### src/rtl/sync_fifo_prog.sv
// Single-clock FIFO with registered level, programmable almost-full/empty thresholds,
// write-through-when-full, flush and sticky overflow/underflow flags.
// Define SYNC_FIFO_REG_OUT_EN for a registered read-data stage; the default is show-ahead.
module sync_fifo_prog #(
    parameter int DATASIZE      = 8,
    parameter int DEPTH         = 16,
    parameter int PTR_WIDTH     = $clog2(DEPTH),
    parameter int AFULL_THRESH  = DEPTH - 2,
    parameter int AEMPTY_THRESH = 2
) (
    input  logic                clk,
    input  logic                rst_n,
    input  logic                w_en,
    input  logic [DATASIZE-1:0] data_in,
    input  logic                r_en,
    output logic [DATASIZE-1:0] data_out,
    output logic                rd_valid,
    input  logic                flush,
    input  logic                clear_flags,
    output logic                fifo_full,
    output logic                fifo_empty,
    output logic                fifo_almost_full,
    output logic                fifo_almost_empty,
    output logic [PTR_WIDTH:0]  fifo_level,
    output logic                fifo_overflow_flag,
    output logic                fifo_underflow_flag
);

    localparam logic [PTR_WIDTH:0] LEVEL_FULL = (PTR_WIDTH + 1)'(DEPTH);
    localparam logic [PTR_WIDTH:0] AFULL_L    = (PTR_WIDTH + 1)'(AFULL_THRESH);
    localparam logic [PTR_WIDTH:0] AEMPTY_L   = (PTR_WIDTH + 1)'(AEMPTY_THRESH);
    localparam logic [PTR_WIDTH:0] ONE        = (PTR_WIDTH + 1)'(1);

    logic [DATASIZE-1:0] mem [DEPTH];
    logic [PTR_WIDTH:0]  w_ptr;
    logic [PTR_WIDTH:0]  r_ptr;
    logic [PTR_WIDTH:0]  level;
    logic                rd_acc;
    logic                wr_acc;
    logic                ovf_set;
    logic                udf_set;

    // Status is decoded from the level register only, never from the request inputs.
    assign fifo_level        = level;
    assign fifo_full         = (level == LEVEL_FULL);
    assign fifo_empty        = (level == '0);
    assign fifo_almost_full  = (level >= AFULL_L);
    assign fifo_almost_empty = (level <= AEMPTY_L);

    assign rd_acc  = r_en & ~fifo_empty & ~flush;
    assign wr_acc  = w_en & (~fifo_full | rd_acc) & ~flush;
    assign ovf_set = w_en & ~wr_acc & ~flush;
    assign udf_set = r_en & ~rd_acc & ~flush;

    always_ff @(posedge clk or negedge rst_n) begin
        if (!rst_n) begin
            w_ptr <= '0;
            r_ptr <= '0;
            level <= '0;
        end else if (flush) begin
            w_ptr <= '0;
            r_ptr <= '0;
            level <= '0;
        end else begin
            if (wr_acc) w_ptr <= w_ptr + ONE;
            if (rd_acc) r_ptr <= r_ptr + ONE;
            if (wr_acc && !rd_acc)      level <= level + ONE;
            else if (rd_acc && !wr_acc) level <= level - ONE;
        end
    end

    // A same-cycle set beats clear_flags so no dropped transfer goes unreported.
    always_ff @(posedge clk or negedge rst_n) begin
        if (!rst_n) begin
            fifo_overflow_flag  <= 1'b0;
            fifo_underflow_flag <= 1'b0;
        end else if (flush) begin
            fifo_overflow_flag  <= 1'b0;
            fifo_underflow_flag <= 1'b0;
        end else begin
            if (ovf_set)          fifo_overflow_flag <= 1'b1;
            else if (clear_flags) fifo_overflow_flag <= 1'b0;
            if (udf_set)          fifo_underflow_flag <= 1'b1;
            else if (clear_flags) fifo_underflow_flag <= 1'b0;
        end
    end

    always_ff @(posedge clk) begin
        if (wr_acc) mem[w_ptr[PTR_WIDTH-1:0]] <= data_in;
    end

`ifdef SYNC_FIFO_REG_OUT_EN
    always_ff @(posedge clk or negedge rst_n) begin
        if (!rst_n) begin
            data_out <= '0;
            rd_valid <= 1'b0;
        end else begin
            rd_valid <= rd_acc;
            if (rd_acc) data_out <= mem[r_ptr[PTR_WIDTH-1:0]];
        end
    end
`else
    assign data_out = mem[r_ptr[PTR_WIDTH-1:0]];
    assign rd_valid = rd_acc;
`endif

endmodule
### config.mk
export PLATFORM = ihp-sg13g2
export DESIGN_NAME = sync_fifo_prog
export DESIGN_NICKNAME = d
export VERILOG_FILES = /design/src/rtl/sync_fifo_prog.sv
export SDC_FILE = /design/constraint.sdc
export NUM_CORES = 1
export LEC_CHECK = 0
export BUFFER_PORTS_ARGS = -buffer_cell sg13g2_buf_1
export CORE_MARGIN = 20
export CORE_UTILIZATION = 50
export CTS_CLUSTER_SIZE = 7
export DETAILED_ROUTE_END_ITERATION = 12
export GPL_TIMING_DRIVEN = 0
export PLACE_DENSITY_LB_ADDON = 0.2
export SETUP_SLACK_MARGIN = 0.2
export SLEW_MARGIN = 30
export SYNTH_ARGS = -nofsm -noshare
export SYNTH_HDL_FRONTEND = slang
export SYNTH_SLANG_ARGS = --single-unit
### constraint.sdc
create_clock -name clk -period 1.7 [get_ports clk]
set_input_delay 0.085 -clock clk [delete_from_list [all_inputs] [get_ports clk]]
set_output_delay 0.085 -clock clk [all_outputs]
set_load 0.05 [all_outputs]
; ---- Word level (Yosys, flattened, before mapping)
; Memories as Yosys holds them, arrays and structs flattened.
; Index checks and enable logic that the tools add are counted.
[word_totals]
ff_bits = 17
mem_bits_rw = 128
mem_count = 1
[mem_list]
columns = memory, words, word_bits, rd, rd_clocked_by_memory_dff, wr, line
row1 = mem, 16, 8, 1, 0, 1, 34  ; logic [DATASIZE-1:0] mem [DEPTH];
[op_classes]
addsub = 4
magnitude_cmp = 2
eq_ne = 1
n_mux = 14
bitwise = 14
reduce_logical = 10
[op_table]
columns = operator, n
row1 = $mux 5, 7
row2 = $add 5x1->5 const B, 3
row3 = $reduce_bool 3->1, 3
row4 = $and 1x1->1, 8
row5 = $mux 1, 7
row6 = $eq 5x5->1 const B, 1
row7 = $ge 5x4->1 const B, 1
row8 = $le 5x2->1 const B, 1
row9 = $logic_not 5->1, 1
row10 = $not 1->1, 5
row11 = $sub 5x1->5 const B, 1
row12 = $reduce_bool 2->1, 2
row13 = $logic_and 1x1->1, 2
row14 = $logic_not 1->1, 2
row15 = $or 1x1->1, 1

; ---- Longest topological paths before layout
; Gate-level depths: netlist (run 1).
[logic_depth]
depth_word = 12
depth_mapped = 7
depth_no_buf = 5

; ---- Worst setup path after synthesis (run 1)
; OpenSTA, ideal clock, no wires.
[synth_path]
path_type = reg2reg
from = reg level[0] (netlist: fifo_level[0])
to = reg level[0] (netlist: fifo_level[0])
setup_ns = 0.138
arrival_ns = 1.156
slack_ns = 0.406
path_stages_with_launch = 7
path_buffers = 1
synth_period_minus_slack_ns = 1.294
path_cell_list = dfrbpq_1 > buf_8 > nor4_2 > nand2b_2 > inv_2 > o21ai_1 > a221oi_1
[synth_via]
elab_chain_len = 10
elab_cells_between_ends = 19
classes_between = add/sub: 2 / eq/ne: 1 / mux: 3 / bitwise: 7 / reduce/logical: 6
[synth_rtl]
columns = item, line
row1 = start: declaration, 37  ; logic [PTR_WIDTH:0] level;
row2 = start signal: assignment, 67  ; if (wr_acc && !rd_acc) level <= level + ONE;
row3 = start signal: assignment, 68  ; else if (rd_acc && !wr_acc) level <= level - ONE;
row4 = $logic_not 5->1 (*), 46  ; assign fifo_empty = (level == '0);
row5 = named net fifo_empty, 21  ; output logic fifo_empty,
row6 = $not 1->1 (*), 50  ; assign rd_acc = r_en & ~fifo_empty & ~flush;
row7 = $and 1x1->1 (*) (2 in series), 50
row8 = $or 1x1->1, 51  ; assign wr_acc = w_en & (~fifo_full | rd_acc) & ~flush;
row9 = $and 1x1->1 (2 in series), 51
row10 = $logic_and 1x1->1 or $logic_not 1->1 (tied branches), "67, 68"
row11 = $mux 5 or $logic_and 1x1->1 (tied branches), "67, 68"
row12 = $mux 5 or $reduce_bool 3->1 (tied branches), --
; The timed path passes the listed nets; every way through them passes the cells marked *. The select of a mux whose other input is x is not followed.
; A chain may end at the register's enable or synchronous reset.

; ---- Worst setup path in the final report (run 1)
[layout_path]
from = reg r_ptr[1]
to = out data_out[4]
[layout_via]
elab_chain_len = 1
[layout_rtl]
columns = item, line
row1 = start: declaration, 36  ; logic [PTR_WIDTH:0] r_ptr;
row2 = start signal: assignment, 66  ; if (rd_acc) r_ptr <= r_ptr + ONE;
row3 = $mem_v2 16x8, --
row4 = end: declaration, 16  ; output logic [DATASIZE-1:0] data_out,
; No other way between the ends.

==> impl_metrics.toml, run 1 <==
[outcome]
status = "finished with violations"
violations = "fanout limit"

[place]
io_buffers = 23
placed_area_mm2 = 0.0138
gp_congestion = 0.520
place.detailed.hpwl_mm = 16.4

[power_and_ir_drop]
peakVddDrop_mv = 6.16
p_leak_nw = 671
power_density_mw_per_mm2 = 632

[cts]
clock_latency_ns = 0.37
cts_tree = "built"
clkTransAtPathRegs_ns = 0.03
root_buffer = "buf_8"
h-tree-depth = 5
cts.sinks = 143
clk_path_buf_depth = 3
cts_buffers = 49

[die]
initial_core_util = 0.512
die_w_um = 199
io_pins = 34
die-area_mm2 = 0.0394
nWellTaps = 0
core_area_mm2 = 0.0245
die_h_um = 199
rows = 41

[worst_hold_path]
whs_path_depth = 4
hold_path.class = "input port to flop"

[global_route]
grt_pass1_wl_mm = 35.6
grtUsageTotal = 0.0816
grt_overflow = 0
grt_pass1_vias = 4779
antenna_found_initial = 0
grt_max_degree = 17

[routing]
drt_first_pass_iters = 4
wirelength_mm = 23.2
route.metal4.wl_um = 350
wl_metal3_mm = 10.6
drt-metal2-wl_mm = 12.2
drt_iter0_drc = 283
avgViaCountPerCell = 5.79
post_drt_wl_per_cell_um = 30.9
drcViolationCount = 0
antenna_left = 0
vias = 4335

[setup_path]
slowest_stage = "mux4_1"
critPathMaxStageDelay_ns = 0.22
worstPathRequired_ns = 1.62
worst-path-buf-inv = 4
reg2reg_depth = 8
critPathLaunchType = "flop"
cp_max_fo = 8
arrival_ns = 1.40
crit_type = "flop to output pin"
critPathCaptureType = "output pin"
path_cells = "buf_8 > buf_16 > buf_16 > mux4_1 > a22oi_1 > nand2_2 > buf_8"
crit_cells = 7
path_delay_family = "buffers and inverters"

[final_layout]
nets = 750
layout-drive-gt1-share = 0.186
area_growth_pct = 29.7
num_antenna_cells = 0
final_area_mm2 = 0.0163
post-route-util = 0.664

[synth]
synth_area_leaders = "dfrbpq_1 (56%), mux2_1 (17%), mux4_1 (10%), buf_4 (2.7%), buf_8 (1.5%)"
synth_top_area_frac = 0.557
yosysSeqAreaShare = 0.557
ys_ff_latch = 143
synthesis.area_mm2 = 0.0126
ys_types = 34
ys.flop_type = "dfrbpq_1"
synth_top_area_cell = "dfrbpq_1"
postSynthCellCount = 488
avgSynthCellArea_um2 = 25.8
synth_warnings = 1

[sta]
finClkSkew_ns = 0.00524
setup_viol = 0
fin_setup_tns_ns = 0
max_freq_mhz = 672
finalCritPeriodShare = 0.876
drv_fanout = 1
drv_slew = 0
worstMarginPinSlew_ns = 0.274
finalHoldViolCount = 0
maxSlewHeadroom = 0.891
post-route-min-period_ns = 1.49
grt_setup_unrepaired = "yes"

[run]
cap_violations = 0
[cells in the mapped netlist (6+ instances only)]
library cell and count:
xnor2_1 6, and2_1 6, mux2_1 121, dfrbpq_1 143, nand2_1 25, buf_4 23, nor2b_1 6, nand3_1 6
mux2_2 9, inv_1 7, buf_1 15, buf_2 6, buf_8 8, nor2_1 17, mux4_1 34, a22oi_1 14
nor3_1 10
[report_power, final]
group	switching, mW	total, mW	internal, mW
Sequential	0.130	5.18	5.05
Combinational	0.489	1.10	0.606
Clock	1.21	4.03	2.81
[cells in the final DEF, fill, tap and decap left out, drive strengths merged]
master	synthesis	layout
xor2	5	5
tiehi	1	128
dlygate4sd3	0	12
mux4	34	34
or3	1	1
a221oi	1	1
a22oi	14	14
mux2	130	130
xnor2	6	6
nor3	11	11
dlygate4sd2	1	1
nor2b	6	6
or2	2	2
or4	1	1
and2	6	6
buf	52	159
nand2	25	25
nand2b	5	5
nand3	6	6
nor2	18	18
nand4	2	2
a21oi	6	6
inv	8	23
dfrbpq	143	143
o21ai	3	3
nor4	1	1
[worst register-to-register path, delay by kind of cell, from the launching register on]
family                 cells  stage delay [ns]
AND/OR/NAND/NOR            3             0.38
multiplexers               1             0.19
buffers and inverters      4             0.45
flip-flops                 1             0.18
[worst paths after layout]
check                      slack [ns]                  end     startpoint
setup / recovery                 0.21          data_out[4]       r_ptr[1]
hold / removal                   0.04  fifo_underflow_flag           r_en
setup reg to reg                 0.37            mem[7][5]  fifo_level[3]
hold reg to reg                  0.31            mem[4][5]      mem[4][5]
max in group asynchronous        1.50             r_ptr[1]          rst_n
min in group asynchronous        0.15        fifo_level[4]          rst_n
[layer usage]
metal / part of all wire / up-vias / GRT usage
Metal1: - / 2292 / -
Metal2: 0.53 / 1986 / 0.198
Metal3: 0.46 / 57 / 0.134
Metal4: 0.015 / 0 / 0.00102
Metal5: 0 / - / 0
[through the flow]
step | instances | power, mW | hold slack (ns) | setup WS, ns
global route | 749 | 10.6 | 0.0365 | 0.124
CTS | 738 | 10.3 | 0.0324 | 0.186
detailed placement | 658 | 6.11 | 0.251 | -0.0511
finish | 749 | 10.3 | 0.0357 | 0.211
global placement | 638 | 6.06 | 0.243 | 0.259
floorplan | 615 | 5.87 | 0.182 | 0.406
[registers in the layout (all words and copies together) (netlist names)]
signal,count
fifo_underflow_flag,1
fifo_level,5
fifo_overflow_flag,1
w_ptr,4
r_ptr,4
mem,128
[logic make-up after synthesis]
kind of cell,after synthesis,synth area share
buffers and inverters,61,0.0593
XOR/XNOR,11,0.0127
AND/OR/NAND/NOR,84,0.0583
multiplexers,164,0.292
flip-flops,143,0.557
AO/OA/AOI/OAI,24,0.0202
other,1,0.000577
[final cells by class]
class / instances / area, um2
clock buffer: 49 / 1500
buffer: 53 / 875
multi-input combinational: 283 / 4850
timing repair buffer: 70 / 1010
tie: 128 / 929
sequential: 143 / 7010
inverter: 8 / 45.4
clock inverter: 15 / 81.6
fill: 1039 / 8240
[timing repair]
action,4_1_cts,5_1_grt
endpoints found under the hold margin,56,0
setup endpoints to repair,10,8
pin swaps,6,7
resized for setup,77,9
hold buffers,12,0
setup buffers,4,11
cloned,0,0
Note: power is estimated with default switching activity, not from simulation.
==> run 2: changes to the inputs <==
--- a/config.mk
+++ b/config.mk
@@ -5,7 +5,7 @@
 export SDC_FILE = /design/constraint.sdc
 export NUM_CORES = 1
 export LEC_CHECK = 0
-export BUFFER_PORTS_ARGS = -buffer_cell sg13g2_buf_1
+export BUFFER_PORTS_ARGS = -buffer_cell sg13g2_buf_2
 export CORE_MARGIN = 20
 export CORE_UTILIZATION = 50
 export CTS_CLUSTER_SIZE = 7
==> impl_metrics.toml, run 2 (synthesis results as in run 1) <==
[cts]
h-tree-depth = 5
clk_path_buf_depth = 3
clock_latency_ns = 0.37
cts_buffers = 49
root_buffer = "buf_8"
clkTransAtPathRegs_ns = 0.02
cts.sinks = 143
cts_tree = "built"

[setup_path]
worstPathRequired_ns = 1.62
cpMostUsedCell = "buf_8"
arrival_ns = 1.42
crit_type = "flop to output pin"
critPathMaxStageDelay_ns = 0.19
critPathCaptureType = "output pin"
cp_max_fo = 8
path_cells = "buf_8 > buf_1 > buf_8 > buf_16 > mux4_1 > a22oi_1 > nand2_2 > buf_8"
critPathLaunchType = "flop"
slowest_stage = "dfrbpq_2"

[sta]
drv_fanout = 1
worstMarginPinSlew_ns = 0.265
post-route-min-period_ns = 1.50
finClkSkew_ns = 0.00570
finalCritPeriodShare = 0.884
maxSlewHeadroom = 0.894
hold_slack_ns = 0.0326
drv_slew = 0
max_freq_mhz = 665
finalHoldViolCount = 0
grt_setup_unrepaired = "yes"
setup_viol = 0

[die]
die-area_mm2 = 0.0394
die_w_um = 199
core_area_mm2 = 0.0245
initial_core_util = 0.512
rows = 41
die_h_um = 199
nWellTaps = 0
io_pins = 34

[routing]
post_drt_wl_per_cell_um = 31.0
vias = 4379
avgViaCountPerCell = 5.84
drt_iter0_drc = 225
drcViolationCount = 0
wirelength_mm = 23.3
drt_first_pass_iters = 4
antenna_left = 0

[global_route]
grt_overflow = 0
grt_pass1_vias = 4789
grt_max_degree = 17
grtUsageTotal = 0.0813
antenna_found_initial = 0
grt_pass1_wl_mm = 35.4

[place]
dp_cells = 658
place.detailed.hpwl_mm = 16.3
io_buffers = 23
gp_congestion = 0.521

[final_layout]
final_common_cell = "dfrbpq_1"
fin_cells = 750
num_antenna_cells = 0
layout-drive-gt1-share = 0.212
nets = 751
area_growth_pct = 30.5
final_cell_mix = "dfrbpq_1 (141), tiehi (128), mux2_1 (121), buf_8 (61), mux4_1 (34)"
largest_register_ffs = 128

[power_and_ir_drop]
power_density_mw_per_mm2 = 630
peakVddDrop_mv = 5.48
p_leak_nw = 662
finalPower_mw = 10.3

[run]
cap_violations = 0

[worst_hold_path]
hold_path.class = "input port to flop"

[outcome]
status = "finished with violations"
violations = "fanout limit"
## run 2: cell count changes in the layout (fill, tap and decap cells not counted), sizes merged
cell,change
buf,+1
## run 2: timing repair
action,4_1_cts,5_1_grt
setup endpoints to repair,10,8
gates resized for setup,64,19
hold buffers,12,0
cloned,0,0
endpoints found under the hold margin,57,0
setup buffers,8,8
pin swaps,7,9
## run 2: metrics by stage
step | util | cell area, um2 | setup slack (ns) | TNS, ns
6_report | 0.669 | 16400 | 0.197 | 0
5_1_grt | 0.669 | 16400 | 0.117 | 0
4_1_cts | 0.657 | 16100 | 0.200 | 0
3_5_place_dp | 0.564 | 13900 | -0.00973 | -0.00973
3_3_place_gp | 0.558 | 13700 | 0.312 | 0
2_1_floorplan | - | 13500 | 0.406 | 0
## run 2: worst paths after layout
kind / from / to / slack (ns) / depth (start not counted)
worst max-delay path: r_ptr[1] / data_out[0] / 0.20 / 8
worst min-delay path: r_en / fifo_underflow_flag / 0.03 / 4
worst max register to register: fifo_level[0] / w_ptr[1] / 0.30 / 8
worst min register to register: mem[2][1] / mem[2][1] / 0.31 / 1
max in group asynchronous: rst_n / r_ptr[1] / 1.22 / 3
min in group asynchronous: rst_n / fifo_level[2] / 0.16 / 2
## run 2: per-layer routing
layer   vias to the layer above  wire length, um  track usage
Metal1                     2292                -            -
Metal2                     2017            12000        0.192
Metal3                       70            10700        0.139
Metal4                        0              498            0
Metal5                        -                0            0
## run 2: worst max-delay path, delay by kind of cell (launching register included)
family	cells	cell delay [ns]
multiplexers	1	0.16
buffers and inverters	5	0.44
AND/OR/NAND/NOR	1	0.10
flip-flops	1	0.19
AO/OA/AOI/OAI	1	0.17
## run 2: where the power goes
part	internal (mW)	total, mW	switching, mW
registers	5.05	5.18	0.128
clock network	2.81	4.05	1.23
logic	0.624	1.11	0.487
total	8.48	10.3	1.85
## run 2: area by class of cell
| cell class | count | area (um2) |
|---|---|---|
| clock inverter | 15 | 81.6 |
| inverter | 8 | 45.4 |
| timing repair buffer | 71 | 1070 |
| sequential | 143 | 7010 |
| fill | 1056 | 8140 |
| buffer | 53 | 922 |
| clock buffer | 49 | 1500 |
| multi-input combinational | 283 | 4850 |
| tie | 128 | 929 |
==> run 3: changes to the inputs <==
--- a/config.mk
+++ b/config.mk
@@ -8,10 +8,11 @@
 export BUFFER_PORTS_ARGS = -buffer_cell sg13g2_buf_2
 export CORE_MARGIN = 20
 export CORE_UTILIZATION = 50
+export CTS_BUF_LIST = sg13g2_buf_8
 export CTS_CLUSTER_SIZE = 7
 export DETAILED_ROUTE_END_ITERATION = 12
 export GPL_TIMING_DRIVEN = 0
-export PLACE_DENSITY_LB_ADDON = 0.2
+export PLACE_DENSITY = 0.7
 export SETUP_SLACK_MARGIN = 0.2
 export SLEW_MARGIN = 30
 export SYNTH_ARGS = -nofsm -noshare
==> impl_metrics.toml, run 3 (synthesis results as in run 1) <==
[outcome]
status = "finished with violations"
violations = "fanout limit"

[global_route]
grtUsageTotal = 0.0817
grt_pass1_vias = 4877
grt_overflow = 0
grt_max_degree = 17
antenna_found_initial = 0
grt_pass1_wl_mm = 35.6

[routing]
route.metal4.wl_um = 152
drcViolationCount = 0
wirelength_mm = 23.2
wl_metal3_mm = 10.8
post_drt_wl_per_cell_um = 31.5
drt_iter0_drc = 226
highest_layer = "Metal4"
vias = 4346
drt-metal2-wl_mm = 12.2
avgViaCountPerCell = 5.90
drt_first_pass_iters = 4
antenna_left = 0

[sta]
grt_setup_unrepaired = "yes"
finClkSkew_ns = 0.00594
finalHoldViolCount = 0
maxSlewHeadroom = 0.889
finalCritPeriodShare = 0.853
setup_viol = 0
worstMarginPinSlew_ns = 0.277
max_freq_mhz = 690
fin_setup_tns_ns = 0
drv_slew = 0
drv_fanout = 1
fin_ws_ns = 0.250
post-route-min-period_ns = 1.45

[cts]
cts_tree = "built"
root_buffer = "buf_8"
clock_latency_ns = 0.31
cts.sinks = 143
h-tree-depth = 5
cts_buffers = 49
clk_path_buf_depth = 3
clkTransAtPathRegs_ns = 0.03

[power_and_ir_drop]
finalPower_mw = 9.47
p_leak_nw = 680
peakVddDrop_mv = 6.87
power_density_mw_per_mm2 = 602

[die]
die_w_um = 199
io_pins = 34
rows = 41
nWellTaps = 0
die-area_mm2 = 0.0394
core_area_mm2 = 0.0245
initial_core_util = 0.512
die_h_um = 199

[run]
cap_violations = 0

[place]
gp_congestion = 0.534
io_buffers = 23
pre_cts_ws_ns = -0.0180
place.detailed.hpwl_mm = 16.7

[final_layout]
fillers = 1117
num_antenna_cells = 0
final_common_cell = "dfrbpq_1"
largest_register_ffs = 128
area_growth_pct = 25.1
post-route-util = 0.641
nets = 738
layout-drive-gt1-share = 0.204
final_cell_mix = "dfrbpq_1 (142), tiehi (128), mux2_1 (121), buf_8 (71), mux4_1 (34)"

[worst_hold_path]
min_from = "clear_flags"
hold_path.class = "input port to flop"

[setup_path]
critPathCaptureType = "output pin"
crit_type = "flop to output pin"
cp_max_fo = 8
worstPathRequired_ns = 1.62
arrival_ns = 1.36
rr_startpoint = "fifo_level[3]"
critPathLaunchType = "flop"
crit_start = "r_ptr[2]"
## run 3: cell count changes in the layout (fill, tap and decap cells not counted), sizes merged
cell         delta
dlygate4sd3     -2
buf            -11
## run 3: critical path: stages (launching register included)
cell      delay, ns
dfrbpq_1       0.20
buf_8          0.08
buf_4          0.10
buf_8          0.09
mux4_1         0.26
mux4_1         0.21
buf_4          0.12
## run 3: worst paths after layout
check | endpoint | slack [ns] | depth (start not counted)
min in group asynchronous | fifo_underflow_flag | 0.20 | 2
worst max register to register | mem[8][5] | 0.39 | 7
worst max-delay path | data_out[7] | 0.25 | 6
max in group asynchronous | w_ptr[2] | 1.19 | 3
worst min-delay path | fifo_underflow_flag | 0.03 | 4
worst min register to register | mem[11][4] | 0.32 | 1
## run 3: layout make-up
| class | count | area, um2 | area share |
|---|---|---|---|
| multi-input combinational | 283 | 4850 | 0.308 |
| clock inverter | 15 | 81.6 | 0.00519 |
| tie | 128 | 929 | 0.0591 |
| buffer | 53 | 842 | 0.0535 |
| timing repair buffer | 58 | 820 | 0.0521 |
| inverter | 8 | 45.4 | 0.00288 |
| clock buffer | 49 | 1160 | 0.0735 |
| sequential | 143 | 7010 | 0.446 |
## run 3: per-layer routing
| layer | GRT usage | vias up |
|---|---|---|
| Metal1 | - | 2262 |
| Metal2 | 0.196 | 2059 |
| Metal3 | 0.137 | 25 |
| Metal4 | 0 | 0 |
| Metal5 | 0 | - |
## run 3: power by group
part           switching, mW  internal (mW)  total (mW)
clock network           1.11           2.13        3.24
registers              0.130           5.05        5.18
logic                  0.486          0.569        1.05
total                   1.72           7.75        9.47
## run 3: metrics by stage
step           cells  area [um2]  hold WS (ns)
2_1_floorplan    615       13500         0.182
3_3_place_gp     638       13700         0.247
3_5_place_dp     658       13900         0.250
4_1_cts          733       15500        0.0158
5_1_grt          737       15700        0.0270
6_report         737       15700        0.0317
## run 3: what timing repair did
item	CTS	global route
gates cloned	0	0
hold endpoints to repair	36	0
endpoints found under the setup margin	9	7
hold buffers	10	0
setup buffers	1	4
pin swaps	4	5
resized for setup	49	17
